==> src/rtl/cdb_broadcast.sv <==
// Common-data-bus arbiter: buffers each functional unit's results in a private
// 2-entry FIFO and broadcasts one result per cycle, chosen round-robin.
module cdb_broadcast #(
  parameter int NUM_FU = 4,
  parameter int TAG_W  = 4,
  parameter int DATA_W = 32,
  localparam int SRC_W = $clog2(NUM_FU)
) (
  input  logic                     clk,
  input  logic                     rst_n,
  input  logic                     flush,
  input  logic [NUM_FU-1:0]        fu_valid,
  input  logic [NUM_FU*TAG_W-1:0]  fu_tag,
  input  logic [NUM_FU*DATA_W-1:0] fu_data,
  output logic [NUM_FU-1:0]        fu_ready,
  output logic                     cdb_valid,
  output logic [TAG_W-1:0]         cdb_tag,
  output logic [DATA_W-1:0]        cdb_data,
  output logic [SRC_W-1:0]         cdb_src,
  output logic                     busy,
  output logic                     err_tag0
);

  typedef struct packed {
    logic [TAG_W-1:0]  tag;
    logic [DATA_W-1:0] data;
  } result_t;

  result_t           mem   [NUM_FU][2];
  logic [1:0]        count [NUM_FU];
  logic [NUM_FU-1:0] wr_ptr, rd_ptr;
  logic [NUM_FU-1:0] full, empty, accept, push, pop;
  logic [SRC_W-1:0]  ptr, gnt_idx, scan_idx, next_ptr;
  logic              gnt_valid;
  result_t           gnt_head;

  // Per-unit status; ready is derived from registered occupancy only, so a
  // full FIFO refuses input even in the cycle it is being popped.
  always_comb begin
    // NOTE: every always_comb output gets a default first, so no path can leave it unassigned and infer a latch.
    full   = '0;
    empty  = '0;
    accept = '0;
    push   = '0;
    for (int i = 0; i < NUM_FU; i++) begin
      full[i]   = (count[i] == 2'd2);
      empty[i]  = (count[i] == 2'd0);
      accept[i] = fu_valid[i] && !full[i] && !flush;
      push[i]   = accept[i] && (fu_tag[i*TAG_W +: TAG_W] != '0);
    end
  end

  assign fu_ready = ~full & {NUM_FU{~flush}};

  // Round-robin scan starting at ptr; the first non-empty FIFO wins.
  always_comb begin
    gnt_valid = 1'b0;
    gnt_idx   = '0;
    scan_idx  = '0;
    for (int k = 0; k < NUM_FU; k++) begin
      scan_idx = SRC_W'((int'(ptr) + k) % NUM_FU);
      if (!gnt_valid && !empty[scan_idx]) begin
        gnt_valid = 1'b1;
        gnt_idx   = scan_idx;
      end
    end
  end

  always_comb begin
    pop = '0;
    if (gnt_valid) pop[gnt_idx] = 1'b1;
  end

  assign gnt_head = mem[gnt_idx][rd_ptr[gnt_idx]];
  assign next_ptr = (gnt_idx == SRC_W'(NUM_FU - 1)) ? '0 : gnt_idx + 1'b1;

  // FIFO pointers and occupancy.
  always_ff @(posedge clk or negedge rst_n) begin
    // NOTE: sequential state is always written with non-blocking assignments so every flop samples pre-edge values.
    if (!rst_n) begin
      wr_ptr <= '0;
      rd_ptr <= '0;
      for (int i = 0; i < NUM_FU; i++) count[i] <= 2'd0;
    end else if (flush) begin
      wr_ptr <= '0;
      rd_ptr <= '0;
      for (int i = 0; i < NUM_FU; i++) count[i] <= 2'd0;
    end else begin
      for (int i = 0; i < NUM_FU; i++) begin
        if (push[i]) wr_ptr[i] <= ~wr_ptr[i];
        if (pop[i])  rd_ptr[i] <= ~rd_ptr[i];
        case ({push[i], pop[i]})
          2'b10:   count[i] <= count[i] + 2'd1;
          2'b01:   count[i] <= count[i] - 2'd1;
          default: count[i] <= count[i];
        endcase
      end
    end
  end

  // NOTE: the storage array has no reset; occupancy alone decides which entries are meaningful.
  always_ff @(posedge clk) begin
    for (int i = 0; i < NUM_FU; i++) begin
      if (push[i]) begin
        mem[i][wr_ptr[i]] <= '{tag:  fu_tag[i*TAG_W +: TAG_W],
                               data: fu_data[i*DATA_W +: DATA_W]};
      end
    end
  end

  // Broadcast register and round-robin pointer; tag/data/src hold when idle.
  always_ff @(posedge clk or negedge rst_n) begin
    if (!rst_n) begin
      ptr       <= '0;
      cdb_valid <= 1'b0;
      cdb_tag   <= '0;
      cdb_data  <= '0;
      cdb_src   <= '0;
    end else if (flush) begin
      ptr       <= '0;
      cdb_valid <= 1'b0;
    end else begin
      cdb_valid <= gnt_valid;
      if (gnt_valid) begin
        ptr      <= next_ptr;
        cdb_tag  <= gnt_head.tag;
        cdb_data <= gnt_head.data;
        cdb_src  <= gnt_idx;
      end
    end
  end

  // Tag 0 means "operand ready" system-wide; accepting one is a producer bug.
  always_ff @(posedge clk or negedge rst_n) begin
    if (!rst_n) begin
      err_tag0 <= 1'b0;
    end else if (|(accept & ~push)) begin
      err_tag0 <= 1'b1;
    end
  end

  assign busy = !(&empty) || cdb_valid;

endmodule
==> config.mk <==
export PLATFORM = asap7
export DESIGN_NAME = cdb_broadcast
export DESIGN_NICKNAME = d
export VERILOG_FILES = /design/src/rtl/cdb_broadcast.sv
export SDC_FILE = /design/constraint.sdc
export NUM_CORES = 1
export LEC_CHECK = 0
export BUFFER_PORTS_ARGS = -buffer_cell BUFx2_ASAP7_75t_R
export CAP_MARGIN = 10
export CORE_MARGIN = 1
export CORE_UTILIZATION = 50
export CORNER = WC
export CTS_CLUSTER_SIZE = 24
export DETAILED_ROUTE_END_ITERATION = 16
export PLACE_DENSITY_LB_ADDON = 0.08
export SLEW_MARGIN = 20
export SYNTH_ARGS = -nofsm -noshare
export SYNTH_HDL_FRONTEND = slang
export SYNTH_SLANG_ARGS = --single-unit
==> constraint.sdc <==
# times in ps, capacitances in fF
create_clock -name clk -period 685 [get_ports clk]
set_input_delay 68.5 -clock clk [delete_from_list [all_inputs] [get_ports clk]]
set_output_delay 68.5 -clock clk [all_outputs]
set_load 3 [all_outputs]
==> Word-level counts from Yosys, hierarchy flattened <==
Memories as Yosys holds them, arrays and structs flattened.
Cells that the tools add are included.
Widths: inputs -> output; s select.
{ "word_totals": {"reg_bits": 58, "mem_bits_rw": 288, "input_bits": 151, "output_inout_bits": 45, "word_cells": 192, "memories": 1} }
{ "mem_list": {"columns": ["name", "depth", "word_bits", "rd", "rd_clocked_by_memory_dff", "wr", "line", "rtl"], "rows": [
  ["mem", 4, 72, 1, 0, 4, "29", "result_t mem [NUM_FU][2];"]
]} }
{ "op_classes": {"add_sub_neg": 12, "n_lt_le_gt_ge": 15, "eq_ne": 13, "muxes": 59, "bitwise_logic": 18, "reduce_logical": 56} }
{ "op_table": {"columns": ["cell", "count"], "rows": [
  ["$mux 72", 4],
  ["$mux 36", 7],
  ["$demux 36 s1", 4],
  ["$mux 1", 23],
  ["$logic_and 1x1->1", 20],
  ["$eq 2x2->1 const B", 9],
  ["$reduce_bool 2->1", 9],
  ["$pmux 2 s2", 4],
  ["$reduce_bool 4->1", 4],
  ["$lt 2x3->1 const B", 5],
  ["$mux 2", 7],
  ["$add 2x1->2 const B", 6],
  ["$mux 4", 3],
  ["$reduce_bool 3->1", 4],
  ["$logic_not 1->1", 11],
  ["$bmux 1 s2", 5],
  ["$ge 2x2->1 const B", 5],
  ["$not 1->2", 5],
  ["$not 1->1", 9],
  ["$and 4x4->4", 2],
  ["$eq 2x1->1 const B", 4],
  ["$logic_not 2->1", 4],
  ["$lt 2x1->1 const B", 4],
  ["$mux 8", 1],
  ["other kinds (9)", 14]
]} }

==> Longest topological paths before layout <==
{ "logic_depth": {"ltp_word": 20, "ltp_mapped": 10, "depth_no_buf": 7} }

==> Worst setup path before layout <==
Ideal clock, no wire load.
{ "synth_path": {"path_kind": "register to register", "start": "register count[1] in the netlist's numbering", "end": "register cdb_data[23]", "arrival_time_ps": 480.0, "path_slack_ps": 170.5, "stages_incl_launch_ff": 9, "synth_period_minus_slack_ps": 514.5, "cell_sequence": "DFFASRHQNx1 > AND2x2 > AO32x1 > AOI21x1 > AND3x2 > OR3x2 > BUFx2 > AO221x1 > AO31x2"} }
{ "synth_between": {"elab_chain_len": 18, "elab_cells_between_ends": 33, "classes_between": "mux (21); bitwise (1); reduce/logical (10); memory (1)"} }
{ "synth_lines": {"columns": ["item", "line", "rtl"], "rows": [
  ["start: declaration", "30", "logic [1:0] count [NUM_FU];"],
  ["start signal: indexed assignment", "93", "2'b10: count[i] <= count[i] + 2'd1;"],
  ["start signal: indexed assignment", "94", "2'b01: count[i] <= count[i] - 2'd1;"],
  ["start signal: indexed assignment", "95", "default: count[i] <= count[i];"],
  ["$logic_not 2->1 (*)", "47", "empty[i] = (count[i] == 2'd0);"],
  ["$bmux 1 s2", "62", "if (!gnt_valid && !empty[scan_idx]) begin"],
  ["$mux 1 (implied by the code)", "62", null],
  ["$logic_not 1->1", "62", null],
  ["$logic_and 1x1->1", "62", null],
  ["$mux 1", "62", null],
  ["$logic_not 1->1", "62", null],
  ["$logic_and 1x1->1", "62", null],
  ["$mux 1", "62", null],
  ["$logic_not 1->1", "62", null],
  ["$logic_and 1x1->1", "62", null],
  ["$mux 2", "62", null],
  ["$bmux 1 s2", "74", "assign gnt_head = mem[gnt_idx][rd_ptr[gnt_idx]];"],
  ["$mux 1 (implied by the code)", "74", null],
  ["$not 1->2 (implied by the code)", "74", null],
  ["$mux 36 (implied by the code) (3 in series)", "74", null],
  ["end signal: assignment", "127", "cdb_data <= gnt_head.data;"],
  ["end: declaration", "18", "output logic [DATA_W-1:0] cdb_data,"]
]} }
Mark *: on every way between the ends. The rest lies on a longest branch, timed or not. The select of a mux whose other input is x is not followed.
A chain may end at the register's enable or synchronous reset.

==> Worst setup path after layout <==
{ "layout_path": {"start": "register ptr[0]", "end": "register count[7] in the netlist's numbering"} }
{ "layout_between": {"elab_chain_len": 20, "elab_cells_between_ends": 38, "classes_between": "add/sub (3); order compare (2); eq/ne (2); mux (21); reduce/logical (10)"} }
{ "layout_lines": {"columns": ["item", "line", "rtl"], "rows": [
  ["start: declaration", "33", "logic [SRC_W-1:0] ptr, gnt_idx, scan_idx, next_ptr;"],
  ["start signal: assignment", "125", "ptr <= next_ptr;"],
  ["$add 2x1->2", "61", "scan_idx = SRC_W'((int'(ptr) + k) % NUM_FU);"],
  ["$bmux 1 s2", "62", null],
  ["$mux 1 (implied by the code)", "62", null],
  ["$logic_not 1->1", "62", null],
  ["$logic_and 1x1->1", "62", null],
  ["$mux 1", "62", null],
  ["$logic_not 1->1", "62", null],
  ["$logic_and 1x1->1", "62", null],
  ["(+4 left out)", null, null],
  ["$lt 2x3->1 (implied by the code) or $ge 2x1->1 (tied branches)", "71", "if (gnt_valid) pop[gnt_idx] = 1'b1;"],
  ["$logic_and 1x1->1 (implied by the code)", "71", null],
  ["$mux 1 (implied by the code)", "71", null],
  ["$demux 1 s2", "71", null],
  ["$mux 4 (*)", "71", null],
  ["$eq 2x1->1 or $eq 2x2->1 (tied branches)", "92", "case ({push[i], pop[i]})"],
  ["$pmux 2 s2", "92", null],
  ["$mux 8", "84", "end else if (flush) begin"]
]} }
Marked as above.

==> metrics.md <==
| Metric | Value |
|---|---|
| Post-DR vias/cell | about 7.4 |
| Wire length per cell | approximately 2.5 um |
| CP Launch Type | flip-flop |
| Number of synthesized register bits | around 350 |
| Vias in the first global route | 16,443 |
| Core Util, Final | 0.604 |
| Crit Path Class | reg2reg |
| Arr. time, crit path | 737 ps |
| Final Slew Violations | 0 |
| Most frequent cells in the layout | 509 x BUFx2, 335 x NOR2x1, 294 x AO21x1, 288 x DFFHQNx1, 155 x AND3x1 |
| Die height | around 24 um |
| Peak supply drop | approximately 6.7 mV |
| Initial DRC count | about 450 |
| WP data required | 784 ps |
| CTS root buf | BUFx8 |
| Largest net degree at the start of global routing | 76 |
| Avg Inst Size Synth | between 0.1 and 0.15 um^2 |
| Outcome | completed |
| Antenna Nets Post-Route | 0 |
| Clk Latency, worst-skew pair | 134 ps |
| I/O pin count | around 200 |
| Post-synthesis instance total | around 1,700 |
| Max clock buf depth | 3 |
| Period utilization | 0.930 |
| Post-CTS Hold Fix Bufs | 290 |
| First-pass GRT wire length | 8890 um |
| Worst rel slew slack | 0.219 |
| Leakage | about 3000 nW |
| DRT Wirelength | roughly 5900 um |
| Total global-route track usage | 0.122 |
| Mapped cell area | 241 um^2 |
| Final Setup Violations | 0 |
| HPWL Detailed | approximately 4000 um |
| CP Capture Type | flip-flop |
| Unrepaired setup endpoints after global routing | no |
| Clock Pin Slew Worst Setup and Hold Paths | 27 ps |
| Post-layout min period | between 600 and 700 ps |
| Die area | between 500 and 600 um^2 |
| Syn-to-layout area delta | 18.6% |
| Hold Crit Class | in2reg |
| Sink Count | approximately 350 |
| Quantity of I/O buffers inserted on ports | 195 |
| Ant. Diodes | 0 |
| Place WS | between 70 and 80 ps |
| Final worst setup slack | 47.7 ps |
| P per Cell Area | between 10,000 and 15,000 nW/um^2 |
| GRT overflow | 0 |
| Layout Nets | between 2,000 and 2,500 |
| Count of cell types in the netlist | 38 |
| Gp weighted congestion | approximately 0.55 |
| Post-CTS Resized | 0 |
| Setup_tns | 0 ps |
| Die Wd | approximately 24 um |
| Sequential area share after synthesis | 0.440 |
| Commonest non-fill, non-tap cell in the layout | BUFx2 |
| CTS tree | built |
| Post-CTS setup buffer count | 0 |
| DRC Markers | 0 |
| DR vias | 17,325 |
| Clk_skew | about 14 ps |
| CTS buffer count | 21 |
| YS warnings | 1 |
| Row Count | 80 |
| Initial Util | 0.509 |
| CTS HTree Levels | 1 |
| Number of max-cap violations | 0 |
| Hold Fails Final Rpt | 0 |
| Fmax | ~1600 MHz |
| Worst Path Max Fanout | 45 |
| Share of post-route cells with drive strength above 1 | 0.312 |
| Pre-Repair DR Iteration Count | 4 |
| Core Region | roughly 470 um^2 |
| Worst slew pin tran | 250 ps |
state kept, by name, summed over array words and instances (netlist names):
signal and flops:
cdb_data 32, cdb_src 2, cdb_tag 4, cdb_valid 1
count 8, err_tag0 1, mem 288, ptr 2
rd_ptr 4, wr_ptr 4
where the power goes:
| group | switching, mW | leakage [nW] | internal (mW) |
|---|---|---|---|
| Sequential | 0.169 | 1010 | 0.851 |
| Combinational | 0.915 | 1790 | 0.783 |
| Clock | 0.173 | 180 | 0.191 |
cell type report:
type	instances	area, um^2
well taps	160	4.67
inverters	60	2.65
multi-input cells	1125	120
flip-flops and latches	346	106
clock inverters	9	1.27
clock buffers	29	7.73
fillers	2568	187
tie cells	58	2.54
repair buffers	540	41.0
critical path, cell delays in order (launching register included):
cell and delay (ps):
DFFASRHQNx1 114, INVx1 42, OA211x2 72, AOI211x1 66, BUFx5 104, AO211x2 84
NOR2x1 27, OR3x1 52, AOI21x1 20
synthesized netlist by cell type, drive strengths merged:
master	count	area share
AND3	157	0.057
OR5	2	0.00097
OA21	14	0.0059
AND2	17	0.0062
OA22	1	0.00061
BUF	152	0.051
AO221	36	0.022
NAND3	1	0.00067
AO211	2	0.0019
XOR2	1	0.00067
OR3	7	0.0027
AND5	1	0.00048
DFFASRHQN	58	0.091
OAI21	1	0.00048
NOR3	2	0.0024
INV	60	0.011
OR4	40	0.017
AOI21	40	0.019
DFFHQN	288	0.35
AOI211	108	0.079
NAND2	8	0.0034
OA211	4	0.0019
XNOR2	13	0.0087
AO32	2	0.00097
AO33	1	0.00061
TIEHI	1	0.00018
OAI22	1	0.00061
AO21	294	0.11
NOR2	335	0.12
AND4	1	0.00042
AO31	36	0.035
metrics by stage:
| stage | area (um^2) | hold slack, ps | total power, mW | instances |
|---|---|---|---|---|
| CTS | 285 | 0.200 | 3.08 | 2318 |
| floorplan | 243 | 40.3 | 2.47 | 1741 |
| detailed placement | 255 | 94.6 | 2.70 | 1990 |
| global placement | 255 | 95.9 | 2.69 | 1990 |
| finish | 285 | 4.37 | 3.09 | 2327 |
| global route | 285 | 0.105 | 3.19 | 2327 |
final timing paths:
| kind | from | end | slack (ps) | cells after the start |
|---|---|---|---|---|
| setup / recovery | ptr[0] | count[7] | 48 | 8 |
| hold / removal | fu_data[68] | mem[2][4] | 4 | 3 |
| setup reg to reg | ptr[0] | count[7] | 48 | 8 |
| hold reg to reg | mem[1][34] | mem[1][34] | 106 | 2 |
| max in group asynchronous | rst_n | cdb_data[0] | 605 | 3 |
| min in group asynchronous | rst_n | cdb_src[1] | 12 | 3 |
logic make-up after synthesis:
group | after synthesis | synth area share
simple gates | 571 | 0.213
compound gates | 540 | 0.275
xor+xnor | 14 | 0.00933
buf+inv | 212 | 0.0623
flops | 346 | 0.440
other cells | 1 | 0.000182
metal layers:
layer  global-route usage  vias up  routed length [um]
M7                      0        -                   0
M6                      0        0                   2
M5                 0.0196        2                 172
M4                 0.0193      152                 420
M3                  0.286      879                3230
M2                  0.265     9535                2100
M1                      -     6757                   -
No activity file was read; power rests on OpenSTA's default activity.
